<file path="config.mk">
export PLATFORM = asap7
export DESIGN_NAME = reaction_timer
export DESIGN_NICKNAME = d
export VERILOG_FILES = /design/src/rtl/rt_pkg.sv /design/src/rtl/rt_lfsr16.sv /design/src/rtl/reaction_timer.sv
export SDC_FILE = /design/constraint.sdc
export NUM_CORES = 1
export LEC_CHECK = 0
export CAP_MARGIN = 0
export CORE_ASPECT_RATIO = 1.4
export CORE_MARGIN = 1
export CORE_UTILIZATION = 43
export CORNER = BC
export CTS_BUF_LIST = BUFx4_ASAP7_75t_R
export CTS_CLUSTER_DIAMETER = 8
export DETAILED_ROUTE_END_ITERATION = 16
export DONT_BUFFER_PORTS = 1
export RECOVER_POWER = 100
export SYNTH_ARGS = -nofsm -noshare
export SYNTH_HDL_FRONTEND = slang
export SYNTH_SLANG_ARGS = --single-unit
</file>
<file path="constraint.sdc">
# times in ps, capacitances in fF
create_clock -name clk -period 440 [get_ports clk]
set_input_delay 0 -clock clk [delete_from_list [all_inputs] [get_ports clk]]
set_output_delay 0 -clock clk [all_outputs]
set_load 1 [all_outputs]
</file>
<file path="src/rtl/rt_pkg.sv">
// Shared state codes and default timing constants for the reaction timer and its controller.
// Latency: none (types, constants and a helper function only).
// Backpressure: none.
package rt_pkg;

    // Controller state codes as driven on machine_state.
    typedef enum logic [2:0] {
        ST_IDLE     = 3'd0,
        ST_WAIT     = 3'd1,
        ST_CLR_CNT1 = 3'd2,
        ST_START    = 3'd3,
        ST_STORAGE  = 3'd4,
        ST_CLR_CNT2 = 3'd5,
        ST_AVERAGE  = 3'd6,
        ST_COMPARE  = 3'd7
    } rt_state_e;

    localparam int          RT_MAX_MS    = 999;
    localparam int          RT_DELAY_MIN = 1000;
    localparam logic [15:0] RT_LFSR_SEED = 16'hACE1;

    function automatic logic is_clear_state(input logic [2:0] s);
        return (s == ST_CLR_CNT1) || (s == ST_CLR_CNT2);
    endfunction

endpackage

</file>
<file path="src/rtl/rt_lfsr16.sv">
// 16-bit Fibonacci LFSR (taps 16,14,13,11) used as the pre-start delay entropy source.
// Latency: advances once per clk cycle; state is a direct register output.
// Backpressure: none, free-running.
//
// Ports: clk, rstn (async active-low, loads SEED), state[15:0] current LFSR value.
module rt_lfsr16 #(
    parameter logic [15:0] SEED = 16'hACE1
) (
    input  logic        clk,
    input  logic        rstn,
    output logic [15:0] state
);

    logic feedback;

    // Bit 16 of the polynomial is state[15]; shift toward the MSB.
    assign feedback = state[15] ^ state[13] ^ state[12] ^ state[10];

    always_ff @(posedge clk or negedge rstn) begin
        if (!rstn) begin
            state <= SEED;
        end else begin
            state <= {state[14:0], feedback};
        end
    end

endmodule

</file>
<file path="src/rtl/reaction_timer.sv">
// Reaction timer datapath: random pre-start delay, ms reaction counter, go lamp and status strobes.
// Latency: all outputs registered, one clk after the sampled machine_state / tick_1ms.
// Backpressure: none; tick_1ms and machine_state are sampled every cycle.
//
// Ports: clk, rstn (async active-low); tick_1ms (1 ms strobe); machine_state[2:0] (controller state);
//        react_time[9:0], sig_start, sig_overflow, sig_cleared, led_go (all registered).
// Build option: define RT_FIXED_DELAY_EN to make every WAIT entry load exactly DELAY_MIN.
module reaction_timer
    import rt_pkg::*;
#(
    parameter int          MAX_MS    = RT_MAX_MS,
    parameter int          DELAY_MIN = RT_DELAY_MIN,
    parameter logic [15:0] LFSR_SEED = RT_LFSR_SEED
) (
    input  logic       clk,
    input  logic       rstn,
    input  logic       tick_1ms,
    input  logic [2:0] machine_state,
    output logic [9:0] react_time,
    output logic       sig_start,
    output logic       sig_overflow,
    output logic       sig_cleared,
    output logic       led_go
);

    localparam logic [9:0]  MAX_V  = 10'(MAX_MS);
    localparam logic [11:0] DMIN_V = 12'(DELAY_MIN);

    logic [2:0]  prev_state;
    logic [15:0] lfsr;
    logic [11:0] delay_cnt;
    logic [11:0] delay_load;
    logic        armed;
    logic        wait_ok;
    logic        clr_pend;
    logic        in_wait;
    logic        in_start;
    logic        state_entry;
    logic        wait_entry;
    logic        clr_entry;
    logic        fire;
    logic        lfsr_unused;
    logic [9:0]  react_next;

    rt_lfsr16 #(
        .SEED (LFSR_SEED)
    ) u_lfsr (
        .clk   (clk),
        .rstn  (rstn),
        .state (lfsr)
    );

    assign in_wait     = (machine_state == ST_WAIT);
    assign in_start    = (machine_state == ST_START);
    assign state_entry = (machine_state != prev_state);
    // wait_ok stays low after reset until a non-WAIT state is seen, so a WAIT
    // held across reset is not mistaken for a fresh entry.
    assign wait_entry  = in_wait && state_entry && wait_ok;
    assign clr_entry   = is_clear_state(machine_state) && state_entry;

`ifdef RT_FIXED_DELAY_EN
    assign delay_load  = DMIN_V;
    assign lfsr_unused = ^lfsr;
`else
    assign delay_load  = DMIN_V + {1'b0, lfsr[10:0]};
    assign lfsr_unused = ^lfsr[15:11];
`endif

    // Fire on the tick that takes the count to zero (or immediately if loaded with zero).
    assign fire = armed && in_wait && !state_entry &&
                  ((delay_cnt == 12'd0) || (tick_1ms && (delay_cnt == 12'd1)));

    always_comb begin
        react_next = react_time;
        if (clr_entry) begin
            react_next = '0;
        end else if (in_start && !state_entry && tick_1ms && (react_time < MAX_V)) begin
            react_next = react_time + 10'd1;
        end
    end

    always_ff @(posedge clk or negedge rstn) begin
        if (!rstn) begin
            prev_state   <= ST_IDLE;
            delay_cnt    <= '0;
            armed        <= 1'b0;
            wait_ok      <= 1'b0;
            clr_pend     <= 1'b0;
            react_time   <= '0;
            sig_start    <= 1'b0;
            sig_overflow <= 1'b0;
            sig_cleared  <= 1'b0;
            led_go       <= 1'b0;
        end else begin
            prev_state <= machine_state;
            if (!in_wait) begin
                wait_ok <= 1'b1;
            end

            // Load wins over a coincident tick; leaving WAIT abandons the countdown.
            if (wait_entry) begin
                delay_cnt <= delay_load;
                armed     <= 1'b1;
            end else begin
                if (armed && in_wait && tick_1ms && (delay_cnt != 12'd0)) begin
                    delay_cnt <= delay_cnt - 12'd1;
                end
                if (fire || !in_wait) begin
                    armed <= 1'b0;
                end
            end

            sig_start    <= fire;
            react_time   <= react_next;
            sig_overflow <= in_start && (react_next == MAX_V);
            clr_pend     <= clr_entry;
            sig_cleared  <= clr_pend && !state_entry;
            led_go       <= in_start;
        end
    end

endmodule

</file>
# Word level (Yosys, flattened, before mapping)
# Cells that the tools add are included.
# totals
regBits	48
input_bits	6
# op_classes
addsub	3
order_cmp	1
n_eq_ne	7
mux	6
bitwise_logic	3
reduce_logical	23
# op_table
op	n
12-bit two-way mux	2
10-bit two-way mux	2
1-bit logical AND	14
10-bit by 11-bit adder with 12-bit output, first input constant	1
12-bit by 1-bit equality test with 1-bit output, second input constant	1
12-bit zero test	1
12-bit nonzero test	1
12-bit by 1-bit subtractor with 12-bit output, second input constant	1
10-bit by 1-bit adder with 10-bit output, second input constant	1
10-bit equality test, second input constant	1
10-bit less-than comparator, second input constant	1
3-bit by 2-bit equality test with 1-bit output, second input constant	2
2-bit nonzero test	2
3-bit by 1-bit equality test with 1-bit output, second input constant	1
3-bit equality test, second input constant	1
1-bit logical OR	3
3-bit != test	1
1-bit bitwise XOR	3
1-bit zero test	2
1-bit two-way mux	2

# Longest topological paths before layout
# Gate-level depths: netlist of the first run.
# depth
depth_word	9
mapped_depth	8

# Hierarchy
# From an unflattened synthesis of the first run, not the netlist that was laid out.
# unflattened
hier_cells	239
hier_area_um2	37.150
# modules_own_cells
module	n_inst	cells_per_inst	area_each_um2	seq_area_each_um2
reaction_timer	1	203	29.816	12.131
rt_lfsr16	1	36	7.334	6.065

# Worst setup path before layout of the first run
# No wires, ideal clock.
# synth_timing
path_type	register to register
startpoint	register prev_state[2]
endpoint	register sig_overflow
setup_ps	14.9
arrival_time_ps	195.5
setup_slack_ps	229.6
stages_incl_launch_ff	8
synth_period_minus_slack_ps	210.4
cell_sequence	DFFASRHQNx1 -> XOR2x2 -> AND3x1 -> BUFx6f -> AND4x1 -> XNOR2x2 -> AND3x1 -> AND4x2
# synth_via
elab_chain_cells	9
# synth_rtl
element	line_no	text
start: declaration	reaction_timer.sv:29	logic [2:0] prev_state;
start signal: assignment	reaction_timer.sv:95	prev_state <= machine_state;
3-bit != test *	reaction_timer.sv:55	assign state_entry = (machine_state != prev_state);
1-bit zero test	reaction_timer.sv:77	end else if (in_start && !state_entry && tick_1ms && (react_time < MAX_V)) begin
1-bit logical AND (3 in series)	reaction_timer.sv:77	
10-bit two-way mux	reaction_timer.sv:77	
10-bit two-way mux *	reaction_timer.sv:75	if (clr_entry) begin
10-bit equality test *	reaction_timer.sv:115	sig_overflow <= in_start && (react_next == MAX_V);
1-bit logical AND *	reaction_timer.sv:115	
end signal: assignment	reaction_timer.sv:115	
end: declaration	reaction_timer.sv:21	output logic sig_overflow,
# Mark *: on every way between the ends. The rest lies on a longest branch, timed or not.
# A chain may end at the register's enable or synchronous reset.

# Worst setup path in the final report of the first run
# layout_timing
startpoint	register prev_state[2]
endpoint	register react_time[9]
# layout_via
elab_chain_cells	7
# layout_rtl
element	line_no	text
3-bit != test *	reaction_timer.sv:55	
1-bit zero test	reaction_timer.sv:77	
1-bit logical AND (3 in series)	reaction_timer.sv:77	
10-bit two-way mux	reaction_timer.sv:77	
10-bit two-way mux *	reaction_timer.sv:75	
named net react_next[9]	reaction_timer.sv:43	logic [9:0] react_next;
end signal: assignment	reaction_timer.sv:114	react_time <= react_next;
end: declaration	reaction_timer.sv:19	output logic [9:0] react_time,
# The timed path passes the listed nets; every way through them passes the cells marked *.

==> impl_metrics.py, run 1 <==
metrics = {
    "floorplan": {
        "num_rows": 39,
        "pin_count": 20,
        "start_util": 0.447,
        "die_x_um": 9.74,
        "die-height_um": 12.8,
        "die_area_um2": 125,
        "coreArea_um2": 80.7,
    },
    "timing": {
        "max_slew.worst_pin.slew_ps": 174,
        "maxSlewHeadroom": 0.456,
        "report.final.slew_viol_count": 0,
        "period_minus_slack_ps": 244,
        "fmax_mhz": 4090,
        "final.setup_skew_ps": 2.56,
        "fin_crit_sh": 0.555,
        "hold_viol": 0,
        "finalSetupTns_ps": 0,
        "setup_ws_ps": 196,
        "setup_viol": 0,
        "rsz0062_at_grt": "false",
    },
    "worst_setup_path": {
        "reg2reg_slack_ps": 196,
        "slowest_delay_ps": 51,
        "crit_chain": "XOR2x2, AND3x1, NAND3x1, OR3x1, OR4x1, AOI21x1",
        "start_kind": "flop",
        "worst_r2r_path_depth": 6,
        "crit_type": "reg2reg",
        "r2r_start": "prev_state[2]",
        "cp.arrival_ps": 274,
        "critPathMaxFanout": 9,
        "critical-path-slowest-cell": "DFFASRHQNx1",
        "crit_path_end_kind": "flop",
        "r2r-end": "react_time[9]",
        "cp.required_ps": 470,
    },
    "clock_network": {
        "cts_resized": 0,
        "cts_tree": "built",
        "cts_buffer_depth": 2,
        "root_buffer": "BUFx4",
        "postCtsHoldBufs": 23,
        "clkLatencyLatePin_ps": 43,
        "path_clk_slew_ps": 19,
        "clock-sinks": 48,
        "numCtsBuffers": 5,
        "cts_setup_buffers": 0,
        "h-tree-depth": 2,
    },
    "placement": {
        "pre_cts_ws_ps": 207,
        "numPortBuffers": 0,
        "gp_congestion": 0.541,
        "place_inst": 350,
        "place_hpwl_um": 418,
    },
    "global_route": {
        "grt_use_total": 0.0627,
        "grt_pass1_vias": 2134,
        "grt_pass1_wl_um": 998,
        "grt_start_max_net_pins": 49,
        "grt_overflow": 0,
    },
    "routing": {
        "dr.pass1.iters": 4,
        "dr_total_vias": 2218,
        "avgRoutedWirePerCell_um": 1.57,
        "routed_wl_um": 600,
        "drt_iter0_markers": 35,
        "drtAntennaViolNets": 0,
        "drc": 0,
        "avgViaCountPerCell": 5.81,
    },
    "yosys": {
        "synthCells": 232,
        "synth.top_cell.area_share": 0.504,
        "synth_top_area_cell": "DFFASRHQNx1",
        "postSynthAreaPerCell_um2": 0.156,
        "ys_top_cells_by_area": "DFFASRHQNx1 (50%), XNOR2x2 (8.0%), AND2x2 (5.1%)",
        "async_reset_ff_frac": 1.00,
        "yosys_register_bits": 48,
        "synth_cell_types": 34,
        "synth_area_um2": 36.1,
        "synth_warnings": 1,
        "synth_top_flop_cell": "DFFASRHQNx1",
        "ys_seq_area_frac": 0.504,
    },
    "final_layout": {
        "drive_gt1_frac": 0.319,
        "n_antenna_cell": 0,
        "final_nets": 309,
        "layout_common_cells": "DFFASRHQNx1 (48), TIEHIx1 (48), INVx1 (40)",
        "final_cells": 382,
        "area_growth_pct": 16.5,
    },
    "power": {
        "p_leak_nw": 19.6,
        "power_density_nw_per_um2": 5800,
        "p_comb_frac": 0.158,
        "p_sw_w": 0.0000772,
        "power_frac_clock": 0.364,
        "ir_drop_mv": 1.68,
        "p_seq_frac": 0.478,
        "internal-power_w": 0.000167,
        "swShare": 0.316,
    },
    "run": {
        "maxCapViolCount": 0,
    },
    "worst_hold_path": {
        "hold_depth": 3,
        "holdCritStartpoint": "machine_state[1]",
        "min_to": "sig_cleared",
        "hold_path.class": "in2reg",
    },
    "outcome": {
        "status": "finished, final reports clean",
    },
}
-- final cells by class --
| cell class | instances | area [µm²] |
|---|---|---|
| Fill cell | 453 | 38.7 |
| Inverter | 40 | 1.75 |
| Tie cell | 48 | 2.10 |
| Timing Repair Buffer | 24 | 1.75 |
| Clock inverter | 1 | 0.0583 |
| Clock buffer | 7 | 0.714 |
| Sequential cell | 48 | 18.2 |
| Tap cell | 78 | 2.27 |
| Multi-Input combinational cell | 136 | 15.2 |
-- layer usage --
| metal | wire length (µm) | part of all wire | GRT usage |
|---|---|---|---|
| M2 | 209 | 0.35 | 0.118 |
| M3 | 333 | 0.56 | 0.144 |
| M4 | 38 | 0.063 | 0.0198 |
| M5 | 18 | 0.030 | 0.0228 |
| M6 | 0 | 0 | 0 |
| M7 | 0 | 0 | 0 |
-- sequential cells by signal, indices dropped and copies added (netlist names) --
name,cells
sig_cleared,1
led_go,1
prev_state,3
wait_ok,1
react_time,10
sig_start,1
clr_pend,1
u_lfsr.state,16
delay_cnt,12
armed,1
sig_overflow,1
-- how the worst max path moves through the flow --
stage / depth (start not counted) / end / slack, ps / start
2_1_floorplan: 7 / sig_overflow / 230 / prev_state[2]
5_1_grt: 6 / react_time[9] / 187 / prev_state[2]
3_3_place_gp: 6 / sig_overflow / 209 / prev_state[2]
4_1_cts: 6 / sig_overflow / 204 / prev_state[2]
3_5_place_dp: 6 / sig_overflow / 207 / prev_state[2]
6_report: 6 / react_time[9] / 196 / prev_state[2]
-- worst max-delay path: cells and delay by family, from the launching register on --
family / cells / cell delay (ps)
flip-flops: 1 / 51
AO/OA/AOI/OAI: 1 / 9
AND/OR/NAND/NOR: 4 / 139
XOR/XNOR: 1 / 29
-- cell families after synthesis --
logic type / count (synthesis) / share of synthesized area
flops: 48 / 0.504
other cells: 1 / 0.00121
buf+inv: 47 / 0.0691
simple gates: 77 / 0.210
xor+xnor: 25 / 0.112
compound gates: 34 / 0.103
-- synthesized netlist by cell type, types with 4 or more instances --
cell type	count
DFFASRHQNx1	48
INVx1	40
AND2x2	21
XNOR2x2	18
AND3x1	14
AO21x1	11
OA211x2	8
AND4x1	7
AND5x1	7
NOR2x1	6
OR3x1	6
OA21x2	5
XOR2x2	4
-- power by group through the flow --
stage | Sequential [W] | Clock, W | Combinational, W
after floorplan | 0.000119 | 0 | 0.0000309
after global placement | 0.000120 | 0 | 0.0000298
after detailed placement | 0.000120 | 0 | 0.0000298
after CTS | 0.000117 | 0.0000911 | 0.0000384
after global routing | 0.000117 | 0.0000950 | 0.0000408
final | 0.000117 | 0.0000888 | 0.0000385
-- through the flow --
stage                     hold slack, ps  power (W)  cell area [µm²]  utilization
after floorplan                    -25.8   0.000150             38.2            -
after global placement             -16.0   0.000149             39.7        0.492
after detailed placement           -15.9   0.000150             39.7        0.492
after CTS                          0.566   0.000246             42.1        0.522
after global routing                1.24   0.000253             42.1        0.521
final                               1.65   0.000244             42.1        0.521
(Power assumes the default switching activity.)
==> inputs of run 2 (changes only) <==
Clock period 440 ps to 201 ps, I/O delays scaled along.
==> run 2 against run 1 <==
The run now ends with negative setup slack unresolved. Highest routed layer unchanged. Critical path depth unchanged. Largest power group unchanged. Count of clock-buffer cells in the layout shrank 1. Sequential share of layout area fell by 4.6 points. Worst hold slack lost 0.96 ps. Largest cell class unchanged. Combinational power grew to 3.1 times the previous value. Critical path type unchanged. Clock power up 120%.
==> impl_metrics.py, run 2 (synthesized netlist as in run 1, its figures left out) <==
metrics = {
    "final_layout": {
        "final_nets": 362,
        "top_regs": "u_lfsr.state (16), delay_cnt (12), react_time (10)",
        "n_antenna_cell": 0,
        "final_area_um2": 47.0,
        "largest_reg_flops": 16,
        "area_growth_pct": 30.3,
        "fillCellCount": 454,
        "layout_common_cells": "DFFASRHQNx1 (48), TIEHIx1 (48), BUFx2 (45)",
        "largest_register": "u_lfsr.state",
        "drive_gt1_frac": 0.431,
    },
    "timing": {
        "setup_ws_ps": -4.41,
        "hold_viol": 0,
        "final.setup_skew_ps": 2.68,
        "max_slew.worst_pin.slew_ps": 178,
        "setup_viol": 1,
        "rsz0062_at_grt": "true",
        "report.final.slew_viol_count": 0,
        "fmax_mhz": 4870,
        "period_minus_slack_ps": 205,
        "maxSlewHeadroom": 0.443,
        "fin_crit_sh": 1.02,
    },
    "clock_network": {
        "root_buffer": "BUFx4",
        "path_clk_slew_ps": 20,
        "clock-sinks": 48,
        "cts_buffer_depth": 2,
        "clkLatencyLatePin_ps": 43,
        "cts_tree": "built",
        "h-tree-depth": 2,
        "numCtsBuffers": 5,
    },
    "global_route": {
        "grt_pass1_vias": 2397,
        "grt_busiest_layer": "M3",
        "use_m3": 0.168,
        "m2_usage": 0.118,
        "grt_util_m4": 0.0207,
        "grt_use_total": 0.0687,
        "grt_start_max_net_pins": 49,
        "grt_pass1_wl_um": 1090,
        "grt_overflow": 0,
    },
    "routing": {
        "wl_m4_um": 46,
        "routed_wl_um": 673,
        "drt_iter0_markers": 28,
        "routed-wl-m3_um": 386,
        "drc": 0,
        "dr.pass1.iters": 4,
        "avgRoutedWirePerCell_um": 1.55,
        "avgViaCountPerCell": 5.61,
        "drtAntennaViolNets": 0,
        "dr_total_vias": 2441,
        "wl_m2_um": 221,
    },
    "power": {
        "internal-power_w": 0.000377,
        "p_sw_w": 0.000183,
        "p_seq_frac": 0.443,
        "ir_drop_mv": 3.94,
        "p_comb_frac": 0.216,
        "power_density_nw_per_um2": 11900,
        "swShare": 0.327,
        "p_leak_nw": 25.6,
        "power_frac_clock": 0.342,
    },
    "floorplan": {
        "die_x_um": 9.74,
        "die_area_um2": 125,
        "pin_count": 20,
        "num_rows": 39,
        "coreArea_um2": 80.7,
        "start_util": 0.447,
        "die-height_um": 12.8,
    },
    "worst_setup_path": {
        "worst_r2r_path_depth": 6,
        "critPathMaxFanout": 7,
        "crit_path_end_kind": "flop",
        "crit_type": "reg2reg",
        "slowest_delay_ps": 45,
        "critical-path-slowest-cell": "DFFASRHQNx1",
        "crit_chain": "OR5x1, AO21x2, NAND3x2, XNOR2x2, OA21x2, AND4x2",
        "cp.arrival_ps": 238,
        "cp.required_ps": 234,
        "start_kind": "flop",
    },
    "placement": {
        "placed_cell_area_um2": 43.4,
        "numPortBuffers": 0,
        "place_hpwl_um": 485,
        "pre_cts_ws_ps": -8.43,
        "gp_congestion": 0.552,
    },
    "worst_hold_path": {
        "hold_depth": 5,
        "hold_path.class": "in2reg",
    },
    "outcome": {
        "status": "finished with violations",
        "violations": "negative setup slack",
    },
    "run": {
        "maxCapViolCount": 0,
    },
}
## run 2: changes by cell type in the layout (fill, tap and decap cells not counted), sizes merged
| cell | change |
|---|---|
| INV | +1 |
| BUF | +52 |
## run 2: area by class of cell
cell class / instances / area [µm²] / share of cell area
clock buffer: 6 / 0.612 / 0.0130
clock inverter: 2 / 0.131 / 0.00279
inverter: 40 / 1.75 / 0.0372
multi-input combinational: 136 / 15.7 / 0.333
sequential: 48 / 18.2 / 0.387
tap: 78 / 2.27 / 0.0484
tie: 48 / 2.10 / 0.0446
timing repair buffer: 77 / 6.31 / 0.134
## run 2: path summary, 6_finish.rpt
| path | startpoint | to | slack (ps) |
|---|---|---|---|
| min in group asynchronous | rstn | react_time[8] | 5 |
| max | react_time[8] | sig_overflow | -4 |
| max reg2reg | react_time[8] | sig_overflow | -4 |
| min | machine_state[0] | delay_cnt[11] | 0.7 |
| max in group asynchronous | rstn | u_lfsr.state[5] | 120 |
| min reg2reg | u_lfsr.state[14] | u_lfsr.state[15] | 30 |
## run 2: critical path, delay by kind of cell, from the launching register on
kind / cells / cell delay [ps]
flip-flops: 1 / 45
XOR/XNOR: 1 / 26
AND/OR/NAND/NOR: 3 / 82
AO/OA/AOI/OAI: 2 / 40
## run 2: layer usage
metal	vias to the layer above	part of all wire
M2	1372	0.33
M5	0	0.027
M3	88	0.57
M1	963	-
M7	-	0
M6	0	0
M4	18	0.068
## run 2: metrics by stage
step	cells	hold slack, ps	power, W	util	setup TNS (ps)
2_1_floorplan	279	-25.8	0.000329	-	-9.91
3_3_place_gp	389	-16.0	0.000350	0.537	-8.55
3_5_place_dp	389	-15.9	0.000351	0.537	-10.8
4_1_cts	431	0.0878	0.000561	0.580	-3.75
5_1_grt	435	1.83	0.000581	0.583	-8.82
6_report	435	0.690	0.000560	0.583	-4.41
## run 2: power groups by stage
| stage | combinational [W] | sequential (W) | clock (W) |
|---|---|---|---|
| finish | 0.000121 | 0.000248 | 0.000191 |
| global route | 0.000126 | 0.000248 | 0.000206 |
| global placement | 0.0000953 | 0.000255 | 0 |
| CTS | 0.000119 | 0.000248 | 0.000195 |
| detailed placement | 0.0000958 | 0.000255 | 0 |
| floorplan | 0.0000681 | 0.000261 | 0 |
## run 2: what timing repair did
action	CTS	global route
hold endpoints to repair	68	4
hold buffers	32	2
gates cloned	0	0
endpoints found under the setup margin	4	7
gates resized for setup	2	2
pin swaps	3	9
setup buffers	2	2
==> inputs of run 3 (changes only) <==
Settings changed: CORE_ASPECT_RATIO 1.4 to 1.2.
==> run 3 against run 2 <==
The flow still finishes with violations (negative setup slack). Power up 0.27%. Register-to-register slack better by 3 ps. Global-route usage down 0.32 points. Final cell count down 1.4%. Die area down 0.28%. Critical path depth unchanged. Via count down 1.7%. Sequential power about the same.
==> impl_metrics.py, run 3 (synthesized netlist as in run 1, its figures left out) <==
metrics = {
    "outcome": {
        "status": "finished with violations",
        "violations": "negative setup slack",
    },
    "final_layout": {
        "layout_common_cells": "DFFASRHQNx1 (48), TIEHIx1 (48), BUFx2 (44)",
        "area_growth_pct": 29.9,
        "final_nets": 362,
        "drive_gt1_frac": 0.431,
        "largest_reg_flops": 16,
        "n_antenna_cell": 0,
        "largest_register": "u_lfsr.state",
        "top_regs": "u_lfsr.state (16), delay_cnt (12), react_time (10)",
        "final_util": 0.580,
    },
    "timing": {
        "setup_viol": 1,
        "worst_hold_slack_ps": 2.48,
        "fin_crit_sh": 1.01,
        "setup_ws_ps": -1.57,
        "max_slew.worst_pin.slew_ps": 185,
        "final.setup_skew_ps": 3.06,
        "hold_viol": 0,
        "period_minus_slack_ps": 203,
        "maxSlewHeadroom": 0.423,
        "rsz0062_at_grt": "true",
        "fmax_mhz": 4940,
        "report.final.slew_viol_count": 0,
    },
    "global_route": {
        "grt_busiest_layer": "M3",
        "grt_pass1_wl_um": 1080,
        "m2_usage": 0.129,
        "grt_util_m4": 0.0199,
        "grt_pass1_vias": 2347,
        "grt_overflow": 0,
        "grt_use_total": 0.0655,
        "grt_start_max_net_pins": 49,
        "use_m3": 0.152,
    },
    "routing": {
        "drt_iter0_markers": 50,
        "dr.pass1.iters": 3,
        "routed-wl-m3_um": 359,
        "routed_wl_um": 637,
        "avgViaCountPerCell": 5.59,
        "avgRoutedWirePerCell_um": 1.48,
        "wl_m4_um": 48,
        "dr_total_vias": 2400,
        "drc": 0,
        "wl_m2_um": 219,
        "drtAntennaViolNets": 0,
    },
    "clock_network": {
        "clkLatencyLatePin_ps": 43,
        "cts_tree": "built",
        "root_buffer": "BUFx4",
        "cts_buffer_depth": 2,
        "path_clk_slew_ps": 19,
        "numCtsBuffers": 5,
        "h-tree-depth": 2,
        "clock-sinks": 48,
    },
    "worst_setup_path": {
        "crit_path_end_kind": "flop",
        "slowest_delay_ps": 45,
        "cp.required_ps": 233,
        "critPathTopFamily": "simple AND/OR/NAND/NOR gates",
        "critical-path-slowest-cell": "DFFASRHQNx1",
        "start_kind": "flop",
        "critPathBufInv": 0,
        "reg2reg_slack_ps": -2,
        "crit_type": "reg2reg",
        "critPathMaxFanout": 6,
        "crit_chain": "OR5x1, AO21x2, NAND3x2, OA211x2, AND3x1, AND4x2",
        "cp.arrival_ps": 235,
    },
    "power": {
        "power_w": 0.000561,
        "p_leak_nw": 25.8,
        "ir_drop_mv": 3.89,
        "power_density_nw_per_um2": 12000,
    },
    "run": {
        "maxCapViolCount": 0,
    },
    "floorplan": {
        "die_x_um": 10.4,
        "pin_count": 20,
        "num_rows": 36,
        "die_area_um2": 125,
        "die-height_um": 12.0,
        "start_util": 0.447,
        "coreArea_um2": 80.8,
    },
    "placement": {
        "gp_congestion": 0.535,
        "numPortBuffers": 0,
        "pre_cts_ws_ps": -9.24,
        "place_hpwl_um": 460,
    },
    "worst_hold_path": {
        "hold_path.class": "in2reg",
    },
}
## run 3: changes by cell type in the layout (fill, tap and decap cells not counted), sizes merged
cell,before,now
BUF,83,84
INV,42,41
## run 3: tightest hold or removal path, stage by stage
cell	delay (ps)
NAND2x1	6
BUFx2	15
OR3x2	17
OR3x1	14
OAI21x1	5
## run 3: worst paths after layout
| path | startpoint | to | cells after the start |
|---|---|---|---|
| setup / recovery | react_time[9] | sig_overflow | 6 |
| max in group asynchronous | rstn | u_lfsr.state[5] | 3 |
| hold reg to reg | u_lfsr.state[14] | u_lfsr.state[15] | 1 |
| setup reg to reg | react_time[9] | sig_overflow | 6 |
| min in group asynchronous | rstn | react_time[7] | 3 |
| hold / removal | machine_state[0] | delay_cnt[11] | 5 |
## run 3: power breakdown
part	internal, W	switching, W	leakage [nW]
sequential	0.000239	0.00000886	5.02
clock	0.0000850	0.000110	0.565
combinational	0.0000604	0.0000581	20.2
total	0.000384	0.000177	25.8
## run 3: what timing repair did
action	4_1_cts	5_1_grt
gates cloned	0	0
hold buffers	32	1
endpoints found under the hold margin	68	7
endpoints found under the setup margin	6	5
gates resized for setup	2	1
pin swaps	1	9
setup buffers	3	2
## run 3: per-stage QoR
stage,cell area [µm²],TNS (ps),cells
3_5_place_dp,43.2,-13.1,383
2_1_floorplan,38.3,-9.91,279
3_3_place_gp,43.2,-7.25,383
4_1_cts,46.8,-2.07,426
5_1_grt,46.9,-7.43,429
6_report,46.9,-1.57,429
## run 3: routing by layer
| metal | part of all wire | vias up |
|---|---|---|
| M3 | 0.56 | 88 |
| M2 | 0.34 | 1337 |
| M1 | - | 963 |
| M4 | 0.075 | 12 |
| M5 | 0.014 | 0 |
| M6 | 0 | 0 |
| M7 | 0 | - |
## run 3: final cells by class
type / count / area [µm²]
Clock buffer: 7 / 0.714
Clock inverter: 1 / 0.0583
Fill cell: 462 / 33.9
Inverter: 40 / 1.75
Multi-Input combinational cell: 136 / 15.7
Sequential cell: 48 / 18.2
Tap cell: 72 / 2.10
Tie cell: 48 / 2.10
Timing Repair Buffer: 77 / 6.33
